### src/rtl/alu_arbiter.sv
// Two-requester round-robin front end for a toggle-triggered ALU: issues one
// operation at a time and returns its result, or a timeout error, to the owner.
module alu_arbiter #(
  parameter int TIMEOUT = 64
) (
  input  logic         clk,
  input  logic         reset,
  input  logic         req0,
  input  logic         req1,
  input  logic [131:0] op0,
  input  logic [131:0] op1,
  output logic         grant0,
  output logic         grant1,
  output logic [131:0] alu_op,
  output logic         alu_trigger,
  input  logic         alu_ready,
  input  logic [96:0]  alu_res,
  output logic [96:0]  resp,
  output logic         resp_valid0,
  output logic         resp_valid1,
  output logic         resp_err,
  output logic         busy
);

  localparam int CW = (TIMEOUT > 1) ? $clog2(TIMEOUT) : 1;
  localparam logic [CW-1:0] LAST_COUNT = CW'(TIMEOUT - 1);

  typedef enum logic [1:0] {IDLE, WAIT, RESP} arbState;

  arbState        state, nextState;
  logic [CW-1:0]  counter, nextCounter;
  logic           lastGrant, nextLastGrant;   // index of the most recent grant, also the response owner
  logic [1:0]     readySync;
  logic           readyPrev;
  logic           readyRise;
  logic           pickOne;
  logic           nextGrant0, nextGrant1;
  logic [131:0]   nextAluOp;
  logic           nextTrigger;
  logic [96:0]    nextResp;
  logic           nextValid0, nextValid1, nextErr;

  // NOTE: alu_ready comes from another clock domain; only readySync[1] may feed logic.
  always_ff @(posedge clk or negedge reset) begin
    if (!reset) begin
      readySync <= 2'b00;
      readyPrev <= 1'b0;
    end else begin
      readySync <= {readySync[0], alu_ready};
      readyPrev <= readySync[1];
    end
  end

  assign readyRise = readySync[1] & ~readyPrev;
  assign busy      = (state != IDLE);

  // NOTE: every variable gets a default before the case so no path leaves one unassigned (no latches).
  always_comb begin
    nextState     = state;
    nextCounter   = counter;
    nextLastGrant = lastGrant;
    nextGrant0    = 1'b0;
    nextGrant1    = 1'b0;
    nextAluOp     = alu_op;
    nextTrigger   = alu_trigger;
    nextResp      = resp;
    nextValid0    = 1'b0;
    nextValid1    = 1'b0;
    nextErr       = 1'b0;
    pickOne       = req1 && (!req0 || !lastGrant);

    case (state)
      IDLE: begin
        if (req0 || req1) begin
          nextLastGrant = pickOne;
          nextGrant0    = !pickOne;
          nextGrant1    = pickOne;
          nextAluOp     = pickOne ? op1 : op0;
          nextTrigger   = !alu_trigger;
          nextCounter   = '0;
          nextState     = WAIT;
        end
      end
      WAIT: begin
        // A completion seen on the last allowed cycle still beats the timeout.
        if (readyRise) begin
          nextResp   = alu_res;
          nextValid0 = !lastGrant;
          nextValid1 = lastGrant;
          nextState  = RESP;
        end else if (counter == LAST_COUNT) begin
          nextResp   = '0;
          nextErr    = 1'b1;
          nextValid0 = !lastGrant;
          nextValid1 = lastGrant;
          nextState  = RESP;
        end else begin
          nextCounter = counter + 1'b1;
        end
      end
      RESP:    nextState = IDLE;
      default: nextState = IDLE;
    endcase
  end

  // NOTE: state registers use non-blocking assignments so all of them update together at the edge.
  always_ff @(posedge clk or negedge reset) begin
    if (!reset) begin
      state       <= IDLE;
      counter     <= '0;
      lastGrant   <= 1'b1;
      grant0      <= 1'b0;
      grant1      <= 1'b0;
      alu_op      <= '0;
      alu_trigger <= 1'b0;
      resp        <= '0;
      resp_valid0 <= 1'b0;
      resp_valid1 <= 1'b0;
      resp_err    <= 1'b0;
    end else begin
      state       <= nextState;
      counter     <= nextCounter;
      lastGrant   <= nextLastGrant;
      grant0      <= nextGrant0;
      grant1      <= nextGrant1;
      alu_op      <= nextAluOp;
      alu_trigger <= nextTrigger;
      resp        <= nextResp;
      resp_valid0 <= nextValid0;
      resp_valid1 <= nextValid1;
      resp_err    <= nextErr;
    end
  end

endmodule
### config.mk
export PLATFORM = ihp-sg13g2
export DESIGN_NAME = alu_arbiter
export DESIGN_NICKNAME = d
export VERILOG_FILES = /design/src/rtl/alu_arbiter.sv
export SDC_FILE = /design/constraint.sdc
export NUM_CORES = 1
export LEC_CHECK = 0
export ABC_CLOCK_PERIOD_IN_PS = 1100
export BUFFER_PORTS_ARGS = -buffer_cell sg13g2_buf_4
export CAP_MARGIN = 10
export CELL_PAD_IN_SITES_DETAIL_PLACEMENT = 0
export CELL_PAD_IN_SITES_GLOBAL_PLACEMENT = 1
export CORE_UTILIZATION = 34
export CTS_BUF_LIST = sg13g2_buf_2
export DETAILED_ROUTE_END_ITERATION = 12
export HOLD_SLACK_MARGIN = 0.05
export PLACE_DENSITY_LB_ADDON = 0.1
export SYNTH_ARGS = -nofsm -noshare
export SYNTH_HDL_FRONTEND = slang
export SYNTH_SLANG_ARGS = --single-unit
### constraint.sdc
create_clock -name clk -period 1.1 [get_ports clk]
set_input_delay 0.22 -clock clk [delete_from_list [all_inputs] [get_ports clk]]
set_output_delay 0.22 -clock clk [all_outputs]
set_load 0.03 [all_outputs]
### ihp-sg13g2_excerpts/config.mk
# Some lines of ihp-sg13g2/config.mk
# A value set with ?= is a default, which the design's own settings replace.
export DONT_USE_CELLS += \
sg13g2_lgcp_1 \
sg13g2_sighold \
sg13g2_slgcp_1 \
sg13g2_dfrbp_2
export IO_PLACER_V ?= Metal2
export IO_PLACER_H ?= Metal3
export MIN_ROUTING_LAYER    ?= Metal2
export MAX_ROUTING_LAYER    ?= Metal5
### ihp-sg13g2_excerpts/tech.lef
# Some lines of ihp-sg13g2/lef/sg13g2_tech.lef
LAYER Metal1
  TYPE ROUTING ;
  DIRECTION HORIZONTAL ;
  PITCH 0.42 ;
  WIDTH 0.16 ;
END Metal1
LAYER Metal2
  TYPE ROUTING ;
  DIRECTION VERTICAL ;
  PITCH 0.48 ;
  WIDTH 0.20 ;
END Metal2
LAYER Metal3
  TYPE ROUTING ;
  DIRECTION HORIZONTAL ;
  PITCH 0.42 ;
  WIDTH 0.20 ;
END Metal3
LAYER Metal4
  TYPE ROUTING ;
  DIRECTION VERTICAL ;
  PITCH 0.48 ;
  WIDTH 0.20 ;
END Metal4
LAYER Metal5
  TYPE ROUTING ;
  DIRECTION HORIZONTAL ;
  PITCH 0.42 ;
  WIDTH 0.20 ;
END Metal5
# Some lines of ihp-sg13g2/lef/sg13g2_stdcell.lef
SITE CoreSite
  CLASS CORE ;
  SIZE 0.48 BY 3.78 ;
END CoreSite
### ihp-sg13g2_excerpts/setRC.tcl
# Some lines of ihp-sg13g2/setRC.tcl
# Resistance in kohm and capacitance in pF, per um of wire. Final timing uses extracted values instead.
set_layer_rc -layer Metal2 -resistance 2.53519E-03 -capacitance 1.69121E-04
set_layer_rc -layer Metal3 -resistance 1.54329E-03 -capacitance 1.82832E-04
set_layer_rc -layer Metal4 -resistance 6.31424E-04 -capacitance 1.66454E-04
set_layer_rc -layer Metal5 -resistance 6.84051E-04 -capacitance 8.57431E-05
set_wire_rc -signal -resistance 2.07259E-03 -capacitance 1.73072E-04
set_wire_rc -clock -resistance 2.48603E-03 -capacitance 1.44812E-04
### ihp-sg13g2_excerpts/cells.lib
/* An excerpt, not the whole library; the values are those that the flow read. It holds, for a
   selection of cell families, the type with the most instances after synthesis of run 1. It also
   covers part of the worst setup path after synthesis of run 1. Delay tables are given for some
   arcs of that path. Of an arc's conditions, only those that set its delay on the path are kept.
   Everything else is left out. */
/* ihp-sg13g2/lib/sg13g2_stdcell_typ_1p20V_25C.lib */
library (sg13g2_stdcell_typ_1p20V_25C) {
  delay_model : table_lookup;
  capacitive_load_unit (1,pf);
  leakage_power_unit : "1pW";
  time_unit : "1ns";
  voltage_unit : "1V";
  nom_temperature : 25;
  nom_voltage : 1.2;
  operating_conditions (sg13g2_stdcell_typ_1p20V_25C) {
    process : 1;
    temperature : 25;
    voltage : 1.2;
  }
  lu_table_template (TIMING_DELAY_7x7ds1) {
    variable_1 : input_net_transition;
    variable_2 : total_output_net_capacitance;
  }
  cell (sg13g2_a21oi_1) {
    area : 9.072;
    pin (Y) {
      direction : "output";
      function : "!((A1*A2)+B1)";
      max_capacitance : 0.3;
      timing () {
        related_pin : "B1";
        timing_sense : negative_unate;
        timing_type : combinational;
        when : "(A1 * !A2)";
        cell_rise (TIMING_DELAY_7x7ds1) {
          index_1 ("0.0186, 0.0966, 0.174, 0.3294, 0.6408, 1.263, 2.5074");
          index_2 ("0.001, 0.0234, 0.039, 0.0648, 0.108, 0.18, 0.3");
          values ( \
            "0.0442518, 0.177882, 0.26846, 0.41776, 0.667508, 1.08338, 1.7764", \
            "0.0714742, 0.213119, 0.303945, 0.453705, 0.703854, 1.11994, 1.81422", \
            "0.0880628, 0.246723, 0.338496, 0.488213, 0.738568, 1.15557, 1.84807", \
            "0.110441, 0.306734, 0.407092, 0.56081, 0.811394, 1.22783, 1.92065", \
            "0.141166, 0.397947, 0.520893, 0.695059, 0.958079, 1.3774, 2.0701", \
            "0.181362, 0.523613, 0.681658, 0.900786, 1.2082, 1.66193, 2.36418", \
            "0.233712, 0.687653, 0.901985, 1.1898, 1.58521, 2.13159, 2.91669" \
          );
        }
      }
    }
    pin (A1) {
      direction : "input";
      capacitance : 0.00301392;
    }
    pin (A2) {
      direction : "input";
      capacitance : 0.00304949;
    }
    pin (B1) {
      direction : "input";
      capacitance : 0.00287829;
    }
  }
  cell (sg13g2_buf_4) {
    area : 14.5152;
    pin (X) {
      direction : "output";
      function : "A";
      max_capacitance : 1.2;
      timing () {
        related_pin : "A";
        timing_sense : positive_unate;
        timing_type : combinational;
        cell_rise (TIMING_DELAY_7x7ds1) {
          index_1 ("0.0186, 0.0966, 0.174, 0.3294, 0.6408, 1.263, 2.5074");
          index_2 ("0.001, 0.0936, 0.156, 0.2592, 0.432, 0.72, 1.2");
          values ( \
            "0.0708627, 0.146472, 0.190494, 0.262318, 0.382614, 0.582578, 0.915767", \
            "0.112562, 0.189354, 0.233147, 0.305124, 0.425221, 0.625319, 0.958699", \
            "0.142069, 0.221334, 0.264958, 0.336668, 0.456993, 0.657009, 0.989728", \
            "0.186016, 0.270647, 0.313167, 0.384914, 0.504516, 0.704125, 1.03711", \
            "0.250398, 0.343617, 0.387176, 0.458528, 0.576566, 0.774763, 1.10751", \
            "0.343592, 0.452729, 0.497676, 0.567669, 0.685707, 0.882699, 1.21466", \
            "0.476174, 0.609273, 0.659483, 0.731131, 0.84833, 1.04444, 1.3752" \
          );
        }
      }
    }
    pin (A) {
      direction : "input";
      capacitance : 0.00370215;
    }
  }
  cell (sg13g2_dfrbpq_1) {
    area : 48.9888;
    cell_leakage_power : 510.516;
    pin (Q) {
      direction : "output";
      function : "IQ";
      max_capacitance : 0.3;
    }
    pin (CLK) {
      direction : "input";
      capacitance : 0.00276968;
    }
    pin (D) {
      direction : "input";
      capacitance : 0.00141962;
    }
    pin (RESET_B) {
      direction : "input";
      capacitance : 0.00508666;
    }
    ff (IQ,IQN) {
      clear : "RESET_B'";
      clocked_on : "CLK";
      next_state : "D";
    }
  }
  cell (sg13g2_inv_1) {
    area : 5.4432;
    cell_leakage_power : 63.0032;
    pin (Y) {
      direction : "output";
      function : "!(A)";
      max_capacitance : 0.3;
    }
    pin (A) {
      direction : "input";
      capacitance : 0.00286745;
    }
  }
  cell (sg13g2_mux2_1) {
    area : 18.144;
    cell_leakage_power : 246.339;
    pin (X) {
      direction : "output";
      function : "(!S*A0)+(S*A1)";
      max_capacitance : 0.3;
      timing () {
        related_pin : "S";
        timing_sense : negative_unate;
        timing_type : combinational;
        when : "(A0 * !A1)";
        cell_fall (TIMING_DELAY_7x7ds1) {
          index_1 ("0.0186, 0.0966, 0.174, 0.3294, 0.6408, 1.263, 2.5074");
          index_2 ("0.001, 0.0234, 0.039, 0.0648, 0.108, 0.18, 0.3");
          values ( \
            "0.138607, 0.204684, 0.240811, 0.299048, 0.395457, 0.555442, 0.821987", \
            "0.171992, 0.237997, 0.274246, 0.332492, 0.428918, 0.58914, 0.855724", \
            "0.193266, 0.259153, 0.295551, 0.353757, 0.450214, 0.610351, 0.876965", \
            "0.223782, 0.289763, 0.326061, 0.384371, 0.480781, 0.640974, 0.90745", \
            "0.268417, 0.334422, 0.370815, 0.429111, 0.525507, 0.685743, 0.952196", \
            "0.330238, 0.396961, 0.433315, 0.491585, 0.588106, 0.748273, 1.01484", \
            "0.412935, 0.481315, 0.517845, 0.576458, 0.672935, 0.833431, 1.0999" \
          );
        }
      }
    }
    pin (A0) {
      direction : "input";
      capacitance : 0.00278055;
    }
    pin (A1) {
      direction : "input";
      capacitance : 0.00288461;
    }
    pin (S) {
      direction : "input";
      capacitance : 0.00505031;
    }
  }
  cell (sg13g2_o21ai_1) {
    area : 9.072;
    cell_leakage_power : 126.64;
    pin (Y) {
      direction : "output";
      function : "!((A1+A2)*B1)";
      max_capacitance : 0.3;
    }
    pin (A1) {
      direction : "input";
      capacitance : 0.00337155;
    }
    pin (A2) {
      direction : "input";
      capacitance : 0.0033406;
    }
    pin (B1) {
      direction : "input";
      capacitance : 0.00320963;
    }
  }
}
# [Word level (Yosys, flattened, before mapping)]
# Cells that the tools add are included.
[op_classes] n_addsub=1 multipliers=0 div=0 magnitude_cmp=0 n_eq_ne=6 n_shift=0 mux=24 n_bitwise=2 reduce_logical=15
[op_table] operator="97-bit two-way mux" n=2
[op_table] operator="132-bit two-way mux" n=1
[op_table] operator="6-bit two-way mux" n=3
[op_table] operator="1-bit two-way mux" n=13
[op_table] operator="6-bit one-hot mux with 2 select lines" n=1
[op_table] operator="6-bit by 1-bit adder with 6-bit output, second input constant" n=1
[op_table] operator="6-bit == test, second input constant" n=1
[op_table] operator="2-bit two-way mux" n=3
[op_table] operator="2-bit != test, second input constant" n=3
[op_table] operator="2-bit AND reduction" n=3
[op_table] operator="2-bit nonzero test" n=3
[op_table] operator="1-bit logical NOT" n=4
[op_table] operator="2-bit one-hot mux with 2 select lines" n=1
[op_table] operator="4-bit AND reduction" n=1
[op_table] operator="3-bit != test, second input constant" n=1
[op_table] operator="2-bit by 1-bit == test with 1-bit output, second input constant" n=1
[op_table] operator="2-bit logical NOT" n=1
[op_table] operator="1-bit logical OR" n=2
[op_table] operator="1-bit AND" n=1
[op_table] operator="1-bit logical AND" n=1
[op_table] operator="1-bit inverter" n=1
[totals] reg_bits=247 latch_bits=0 ram_bits=0 mem_bits_ro=0 in_bits=366 out_inout_bits=236 elab_cells=61 mem_count=0

# [Logic depth before layout (Yosys ltp)]
# Gate-level depths: netlist of run 1.
[depth] depth_word=6 mapped_depth=7 mapped_depth_nobuf=4

# [Worst setup path before layout of run 1]
# OpenSTA, ideal clock, no wires.
[synth_timing] path_type="register to register" start="register state[0]" end="register alu_op[24]" t_arrival_ns=0.990 path_slack_ns=-0.013 stages_incl_launch_ff=7 path_buffers=3 period_less_slack_ns=1.113 path_cell_list="dfrbpq_1 > or2_1 > a21oi_1 > buf_2 > buf_4 > buf_2 > mux2_1"
[synth_between] elab_chain_cells=2
[synth_lines] item="from (decl)" line="30" source="arbState state, nextState;"
[synth_lines] item="from (signal assigned)" line="121" source="state <= nextState;"
[synth_lines] item="2-bit logical NOT" line="72" source="case (state)"
[synth_lines] item="2-bit AND reduction (no source line)"
[synth_lines] item="to (signal assigned)" line="126" source="alu_op <= nextAluOp;"
[synth_lines] item="to (decl)" line="14" source="output logic [131:0] alu_op,"
# No other way between the ends.
# A chain may end at the register's enable or synchronous reset.

# [Final worst setup path of run 1]
[layout_timing] start="register lastGrant" end="register alu_op[75]"
[layout_between] elab_chain_cells=4
[layout_lines] item="from (decl)" line="32" source="logic lastGrant, nextLastGrant;"
[layout_lines] item="from (signal assigned)" line="123" source="lastGrant <= nextLastGrant;"
[layout_lines] item="1-bit logical NOT" line="70" source="pickOne = req1 && (!req0 || !lastGrant);"
[layout_lines] item="1-bit logical OR" line="70"
[layout_lines] item="1-bit logical AND" line="70"
[layout_lines] item="132-bit two-way mux" line="78" source="nextAluOp = pickOne ? op1 : op0;"
# No other way between the ends.

# [Cells and area after synthesis of run 1, for the excerpt's cell types]
[synth_cell_usage] cell_type="mux2_1" n=264 area_um2=4790.0
[synth_cell_usage] cell_type="dfrbpq_1" n=247 area_um2=12100.2
[synth_cell_usage] cell_type="o21ai_1" n=105 area_um2=952.6
[synth_cell_usage] cell_type="inv_1" n=100 area_um2=544.3
[synth_cell_usage] cell_type="buf_4" n=4 area_um2=58.1
[synth_cell_usage] cell_type="a21oi_1" n=2 area_um2=18.1
[synth_cell_usage] cell_type="other types (21)" n=191 area_um2=1814.4
[synth_cell_usage] cell_type="total" n=913 area_um2=20277.7

# [Cell delays on the worst setup path before layout of run 1]
# OpenSTA, ideal clock, no wires.
[synth_launch] path_type="register to register" launch_clk_at_ns=0.0000
[synth_path_arcs] cell_type="dfrbpq_1" pins="CLK -> Q" edges="rise -> fall" in_slew_ns=0.0000 fanout=3 load_cap_pF=0.0076 cell_delay_ns=0.1615 out_arrival_ns=0.1615
[synth_path_arcs] cell_type="or2_1" pins="A -> X" edges="fall -> fall" in_slew_ns=0.0335 fanout=3 load_cap_pF=0.0354 cell_delay_ns=0.1908 out_arrival_ns=0.3523
[synth_path_arcs] cell_type="a21oi_1" pins="B1 -> Y" edges="fall -> rise" in_slew_ns=0.1214 fanout=1 load_cap_pF=0.0027 cell_delay_ns=0.0877 out_arrival_ns=0.4400
[synth_path_arcs] cell_type="buf_2" pins="A -> X" edges="rise -> rise" in_slew_ns=0.0664 fanout=7 load_cap_pF=0.0198 cell_delay_ns=0.1082 out_arrival_ns=0.5482
[synth_path_arcs] cell_type="buf_4" pins="A -> X" edges="rise -> rise" in_slew_ns=0.0530 fanout=10 load_cap_pF=0.0338 cell_delay_ns=0.1162 out_arrival_ns=0.6644
[synth_path_arcs] cell_type="buf_2" pins="A -> X" edges="rise -> rise" in_slew_ns=0.0514 fanout=10 load_cap_pF=0.0510 cell_delay_ns=0.1482 out_arrival_ns=0.8126
[synth_path_arcs] cell_type="mux2_1" pins="S -> X" edges="rise -> fall" in_slew_ns=0.1127 fanout=1 load_cap_pF=0.0014 cell_delay_ns=0.1777 out_arrival_ns=0.9903
[synth_capture] t_arrival_ns=0.9903 required_ns=0.9776 path_slack_ns=-0.0127

==> flow_summary_export.csv, run 1 <==
group,metric,value,unit
worst_setup_path,path_cells,"o21ai_1, buf_8, buf_16, buf_8, mux2_1, mux2_1",
power_and_ir_drop,ir_worst_vdd,0.0347,V
drt,route.detailed.wl_per_inst,33.0,um
floorplanning,die_y,279,um
floorplanning,die-area,0.0780,mm2
worst_hold_path,worst_hold_path_type,"primary input to flop",
global_routing,grt_pass1_vias,12000,
worst_setup_path,reg2reg_depth,6,
drt,avgViaCountPerCell,5.19,
placed_design,dp_hpwl,49800,um
synth,yosys_register_bits,247,
timing,finalMaxSlewViolations,0,
clocking,clock-sinks,247,
layout,final_area,0.0413,mm2
timing,tightest_slew,234,ps
synth,synth_nets,1279,
worst_setup_path,end_kind,"flop",
timing,fin_ws,-86.0,ps
power_and_ir_drop,seqPwrFrac,44.2,%
worst_setup_path,startpoint_type,"flop",
timing,fmax,843,MHz
timing,tns,-3450,ps
global_routing,grt_pass1_wl,95700,um
power_and_ir_drop,switching_share,28.8,%
layout,fin_cells,2181,
power_and_ir_drop,intPower,33500,uW
floorplanning,start_util,34.4,%
layout,final_cell_mix,"441 x buf_4, 361 x dlygate4sd3_1, 264 x mux2_1, 225 x buf_8, 197 x dfrbpq_2",
global_routing,grtUsageTotal,11.0,%
timing,finalHoldViolCount,0,
timing,rsz0062_at_grt,"true",
layout,nets,2523,
worst_setup_path,critical_path_class,"flop to flop",
worst_setup_path,crit_slowest_cell,"dfrbpq_2",
power_and_ir_drop,p_leak,1.67,uW
drt,routed_wl,72000,um
timing,slew_headroom,90.7,%
clocking,cts_buffers,79,
timing,period_minus_slack,1190,ps
placed_design,portBuffers,601,
worst_setup_path,worstPathBufferInverterCount,3,
clocking,clk_latency,490,ps
worst_setup_path,crit_arrival,1520,ps
clocking,cts_htree_levels,4,
worst_hold_path,holdPathStages,3,
layout,antenna_cells,0,
synth,yosysWarnings,1,
run_status,violations,"fanout limit, setup timing",
layout,regArea,0.0125,mm2
layout,fillCellCount,2410,
placed_design,finalWeightedCongestion,0.628,
layout,synthToLayoutAreaGrowth,104,%
clocking,cts_tree,"built",
timing,skew,40.4,ps
synth,yosysSeqAreaShare,59.7,%
drt,drt-initial-drc-count,548,
global_routing,overflow,0,
placed_design,dpl.cell_count,1626,
run_status,outcome,"finished with violations",
power_and_ir_drop,pwr-share-clk,8.3,%
worst_setup_path,cp_max_fo,8,
floorplanning,fp.dieW,279,um
floorplanning,num_rows,64,
drt,via_count,11300,
drt,drtPass1Iterations,4,
drt,ant_nets,0,
timing,period_share,108,%
power_and_ir_drop,switching_power,13600,uW
layout,multiInputGateArea,0.00689,mm2
worst_setup_path,critPathRequiredTime,1430,ps
worst_setup_path,crit_cells,6,
layout,layout-drive-gt1-share,46.7,%
clocking,cts.reportedPaths.clkPinSlew,50,ps
power_and_ir_drop,pwr-share-comb,47.5,%
global_routing,antenna_found_initial,1,
layout,final_common_cell,"buf_4",
timing,drv_fanout,1,
synth,synth_area,0.0203,mm2
synth,syn_area_per_cell,22.2,um2
global_routing,grt_max_degree,17,
run,drv_cap,0,
worst_setup_path,slowest_delay,200,ps
floorplanning,io_pins,602,
floorplanning,coreArea,0.0590,mm2
placed_design,dpl-instance-area,0.0308,mm2
floorplanning,n_tap_cell,0,
drt,remaining_drc_errors,0,
power_and_ir_drop,p_per_area,1140,mW/mm2
synth,synth_cell_types,27,
worst_setup_path,cpLargestDelayFamily,"buffers and inverters",
synth,netlist_instances,913,
timing,finalSetupViolCount,109,
clocking,cts-root-buf,"buf_2",
clocking,cts_buffer_depth,3,
==> per-layer routing <==
layer   global-route usage (%)  wire, um  up-vias
Metal5                       0        14        -
Metal4                   0.293      1640        2
Metal3                    17.6     31000      200
Metal2                    26.9     39400     5357
Metal1                       -         -     5768
==> registers in the layout (all words and copies together) (netlist names) <==
| signal | count |
|---|---|
| grant1 | 1 |
| alu_trigger | 1 |
| lastGrant | 1 |
| readyPrev | 1 |
| resp_valid0 | 1 |
| resp_err | 1 |
| resp_valid1 | 1 |
| counter | 6 |
| grant0 | 1 |
| alu_op | 132 |
| readySync | 2 |
| resp | 97 |
| state | 2 |
==> kinds of logic after synthesis <==
group	count (synthesis)	share of synthesized area (%)
muxes	264	23.6
DFF	247	59.7
buffers and inverters	156	6.42
and+or+nand+nor	135	5.23
AOI/OAI and AO/OA	110	4.98
xor gates and xnor gates	1	0.0716
==> cell type report <==
| class | instances | area share (%) |
|---|---|---|
| Clock buffer | 81 | 1.78 |
| Inverter | 100 | 1.32 |
| Multi-Input combinational cell | 510 | 16.7 |
| Timing Repair Buffer | 1219 | 49.8 |
| Clock inverter | 24 | 0.329 |
| Sequential cell | 247 | 30.1 |
==> what timing repair did <==
action                     in CTS  in global routing
hold buffers                  343                 18
pin swaps                       5                  5
hold endpoints to repair      221                 14
setup buffers                  19                 79
gates resized for setup        41                421
cloned                          0                  0
setup endpoints to repair     116                443
==> through the flow <==
| step | setup WS (ps) | hold slack (ps) | total power, uW | util (%) |
|---|---|---|---|---|
| 6_report | -86.0 | 118 | 47100 | 70.1 |
| 5_1_grt | -207 | 51.9 | 48900 | 70.1 |
| 4_1_cts | -130 | 53.7 | 41900 | 64.1 |
| 3_5_place_dp | -170 | 184 | 36800 | 52.2 |
| 3_3_place_gp | -137 | 185 | 36800 | 52.2 |
| 2_1_floorplan | 7.43 | 184 | 28000 | - |
==> final timing paths <==
kind | from | to | slack [ps]
max in group asynchronous | reset | alu_op[14] | 260
min in group asynchronous | reset | alu_op[90] | 450
worst max register to register | lastGrant | alu_op[75] | -90
worst min-delay path | op1[8] | alu_op[8] | 120
worst max-delay path | lastGrant | alu_op[75] | -90
worst min register to register | readySync[0] | readySync[1] | 200
==> cell usage after synthesis <==
library cell,count,area share [%]
nor3_1,4,0.18
buf_16,1,0.22
a21oi_2,1,0.072
and3_2,1,0.063
buf_8,14,1.6
nor2b_2,1,0.063
o21ai_1,105,4.7
or2_1,1,0.045
nand2b_1,2,0.089
and2_1,4,0.18
xnor2_1,1,0.072
nand2_1,99,3.5
nor2_1,4,0.14
buf_4,4,0.29
nand3b_1,1,0.063
nand2_2,1,0.054
inv_1,100,2.7
mux2_1,264,24
and4_1,1,0.072
buf_1,7,0.25
buf_2,30,1.3
a21oi_1,2,0.089
a21o_1,2,0.13
nand4_1,3,0.16
nor2b_1,3,0.13
nand3_1,10,0.45
dfrbpq_1,247,60
==> power groups by stage <==
stage | Clock [uW] | Combinational [uW] | Sequential (uW)
2_1_floorplan | 0 | 4790 | 23200
3_3_place_gp | 0 | 17100 | 19700
5_1_grt | 4380 | 23400 | 21100
3_5_place_dp | 0 | 17100 | 19700
4_1_cts | 3880 | 18400 | 19600
6_report | 3890 | 22400 | 20800
==> worst register-to-register path: cells and delay by family, from the launching register on <==
family	cells	stage delay, ps
multiplexers	2	330
buffers and inverters	3	360
flip-flops	1	200
AO/OA/AOI/OAI	1	180
Note: power is estimated with default switching activity, not from simulation.
==> inputs of run 2 (changes only) <==
--- a/config.mk
+++ b/config.mk
@@ -5,16 +5,17 @@
 export SDC_FILE = /design/constraint.sdc
 export NUM_CORES = 1
 export LEC_CHECK = 0
-export ABC_CLOCK_PERIOD_IN_PS = 1100
+export ABC_CLOCK_PERIOD_IN_PS = 1450
 export BUFFER_PORTS_ARGS = -buffer_cell sg13g2_buf_4
 export CAP_MARGIN = 10
 export CELL_PAD_IN_SITES_DETAIL_PLACEMENT = 0
 export CELL_PAD_IN_SITES_GLOBAL_PLACEMENT = 1
-export CORE_UTILIZATION = 34
+export CORE_UTILIZATION = 41
 export CTS_BUF_LIST = sg13g2_buf_2
 export DETAILED_ROUTE_END_ITERATION = 12
 export HOLD_SLACK_MARGIN = 0.05
 export PLACE_DENSITY_LB_ADDON = 0.1
+export RECOVER_POWER = 100
 export SYNTH_ARGS = -nofsm -noshare
 export SYNTH_HDL_FRONTEND = slang
 export SYNTH_SLANG_ARGS = --single-unit
==> constraint.sdc (replaced) <==
create_clock -name clk -period 1.45 [get_ports clk]
set_input_delay 0.29 -clock clk [delete_from_list [all_inputs] [get_ports clk]]
set_output_delay 0.29 -clock clk [all_outputs]
set_load 0.03 [all_outputs]
==> run 2 against run 1 <==
Effect of this change:
- the flow finishes with violations (fanout limit)
- non-clock buffer count shrank 213
- die area shrank 15%
- maximum frequency shrank 13%
- critical path depth is the same
- register-to-register slack gained 170 ps
- utilization shrank 2.1 points
- worst setup slack gained 170 ps
- clock power shrank 24%
- clock skew shrank 3.7 ps
- sequential power shrank 29%
- largest cell class unchanged
- critical path type unchanged
- sequential share of layout area grew 6.5 points
- clock-buffer cell count is the same
==> flow_summary_export.csv, run 2 (synthesis results as in run 1) <==
group,metric,value,unit
timing,slew_headroom,89.4,%
layout,fillCellCount,2167,
run_status,outcome,"finished with violations",
global_routing,overflow,0,
timing,finalMaxSlewViolations,0,
drt,route.detailed.wl_per_inst,33.5,um
run_status,violations,"fanout limit",
timing,finalSetupViolCount,0,
drt,ant_nets,0,
placed_design,dp_hpwl,49200,um
worst_setup_path,critical_path_class,"flop to flop",
worst_setup_path,r2r_slack,80,ps
worst_setup_path,r2r_end,"alu_op[44]",
layout,reg_top3,"alu_op: 132 flops, resp: 97 flops, counter: 6 flops",
worst_setup_path,path_cells,"o21ai_1, buf_8, buf_1, buf_1, mux2_1, mux2_1",
layout,layout-drive-gt1-share,24.6,%
floorplanning,die_y,257,um
worst_hold_path,min_from,"op0[90]",
drt,remaining_drc_errors,0,
worst_setup_path,crit_slowest_cell,"dfrbpq_1",
clocking,clock-sinks,247,
floorplanning,fp.dieW,257,um
drt,avgViaCountPerCell,5.34,
drt,drtPass1Iterations,4,
drt,routed_wl,66200,um
clocking,clk_latency,490,ps
worst_setup_path,cp_max_fo,8,
drt,wl_metal4,1110,um
timing,period_minus_slack,1370,ps
global_routing,grt_pass1_vias,10800,
timing,period_share,94.3,%
power_and_ir_drop,ir_worst_vdd,0.0161,V
layout,final_cell_mix,"366 x buf_4, 342 x buf_1, 266 x dlygate4sd3_1, 264 x mux2_1, 247 x dfrbpq_1",
worst_hold_path,holdPathStages,3,
worst_setup_path,rr_startpoint,"lastGrant",
worst_hold_path,worstHoldEndpoint,"alu_op[90]",
timing,finalHoldViolCount,0,
drt,via_count,10600,
timing,tightest_slew,265,ps
layout,utilization,68.0,%
clocking,postCtsSetupRepairBufs,0,
layout,largest_register_ffs,132,
drt,wl_metal3,30200,um
timing,skew,36.8,ps
worst_setup_path,worstPathBufferInverterCount,3,
clocking,cts_buffers,77,
worst_setup_path,crit_arrival,1720,ps
placed_design,pre_cts_slack,84.8,ps
worst_setup_path,slowest_delay,240,ps
layout,fin_cells,1977,
global_routing,grt_pass1_wl,86400,um
clocking,cts-root-buf,"buf_2",
layout,synthToLayoutAreaGrowth,63.0,%
layout,antenna_cells,0,
layout,nets,2308,
worst_setup_path,reg2reg_depth,6,
layout,final_common_cell,"buf_4",
placed_design,portBuffers,601,
power_and_ir_drop,p_total,28400,uW
floorplanning,io_pins,602,
clocking,cts_buffer_depth,3,
floorplanning,start_util,41.7,%
layout,largest_register,"alu_op",
placed_design,dpl.cell_count,1597,
worst_hold_path,worst_hold_path_type,"primary input to flop",
floorplanning,num_rows,58,
power_and_ir_drop,p_leak,1.31,uW
worst_setup_path,end_kind,"flop",
global_routing,grt_max_degree,17,
worst_setup_path,cpLargestDelayFamily,"buffers and inverters",
drt,top_layer_used,"Metal4",
floorplanning,coreArea,0.0486,mm2
timing,fmax,731,MHz
floorplanning,n_tap_cell,0,
power_and_ir_drop,p_per_area,861,mW/mm2
timing,fin_ws,82.4,ps
drt,drt-initial-drc-count,515,
global_routing,antenna_found_initial,0,
clocking,cts_tree,"built",
run,drv_cap,0,
global_routing,grtUsageTotal,11.7,%
layout,regArea,0.0121,mm2
worst_setup_path,startpoint_type,"flop",
clocking,cts_htree_levels,4,
drt,wl_metal2,34900,um
worst_setup_path,critPathRequiredTime,1800,ps
timing,drv_fanout,1,
floorplanning,die-area,0.0662,mm2
clocking,cts.reportedPaths.clkPinSlew,60,ps
placed_design,finalWeightedCongestion,0.642,
layout,multiInputGateArea,0.00687,mm2
[run 2: cell types whose count changed in the layout (fill, tap and decap cells not counted), sizes merged]
cell         change
dlygate4sd2      +1
inv              +9
buf            -119
dlygate4sd3     -95
[run 2: per-stage QoR]
stage,instance area (um2),TNS (ps),hold slack [ps]
after detailed placement,29700,0,186
after CTS,32200,0,74.0
after global routing,33100,-11.5,40.8
after global placement,29700,0,186
after floorplan,20300,0,184
final,33100,0,112
[run 2: routing by layer]
layer	vias to the layer above	global-route usage (%)
Metal1	5347	-
Metal4	0	0.0653
Metal5	-	0
Metal3	130	20.1
Metal2	5086	27.3
[run 2: cell type report]
cell class                 instances  share of cell area, %
timing repair buffer            1006                   38.1
multi-input combinational        510                   20.8
clock inverter                    33                  0.576
inverter                         100                   1.65
sequential                       247                   36.6
clock buffer                      81                   2.22
[run 2: repair_timing]
| action | CTS | global route |
|---|---|---|
| endpoints found under the hold margin | 98 | 91 |
| endpoints found under the setup margin | 0 | 4 |
| hold buffers | 98 | 168 |
| resized for setup | 0 | 2 |
[run 2: worst reg2reg max path, stage delays in order (launching register included)]
cell and delay [ps]:
dfrbpq_1 240, o21ai_1 180, buf_8 140, buf_1 180
buf_1 200, mux2_1 200, mux2_1 110
[run 2: power by group]
group | internal [uW] | switching (uW)
Clock | 1170 | 1780
Combinational | 4380 | 6330
Sequential | 13700 | 1130
[run 2: worst max-delay path by stage]
stage,slack (ps),endpoint,depth (start not counted),from
floorplan,290,alu_op[16],7,req0
global placement,90,resp[0],6,counter[1]
detailed placement,80,alu_op[8],8,req0
CTS,70,resp[0],6,counter[1]
global route,-10,alu_op[44],6,lastGrant
finish,80,alu_op[44],6,lastGrant
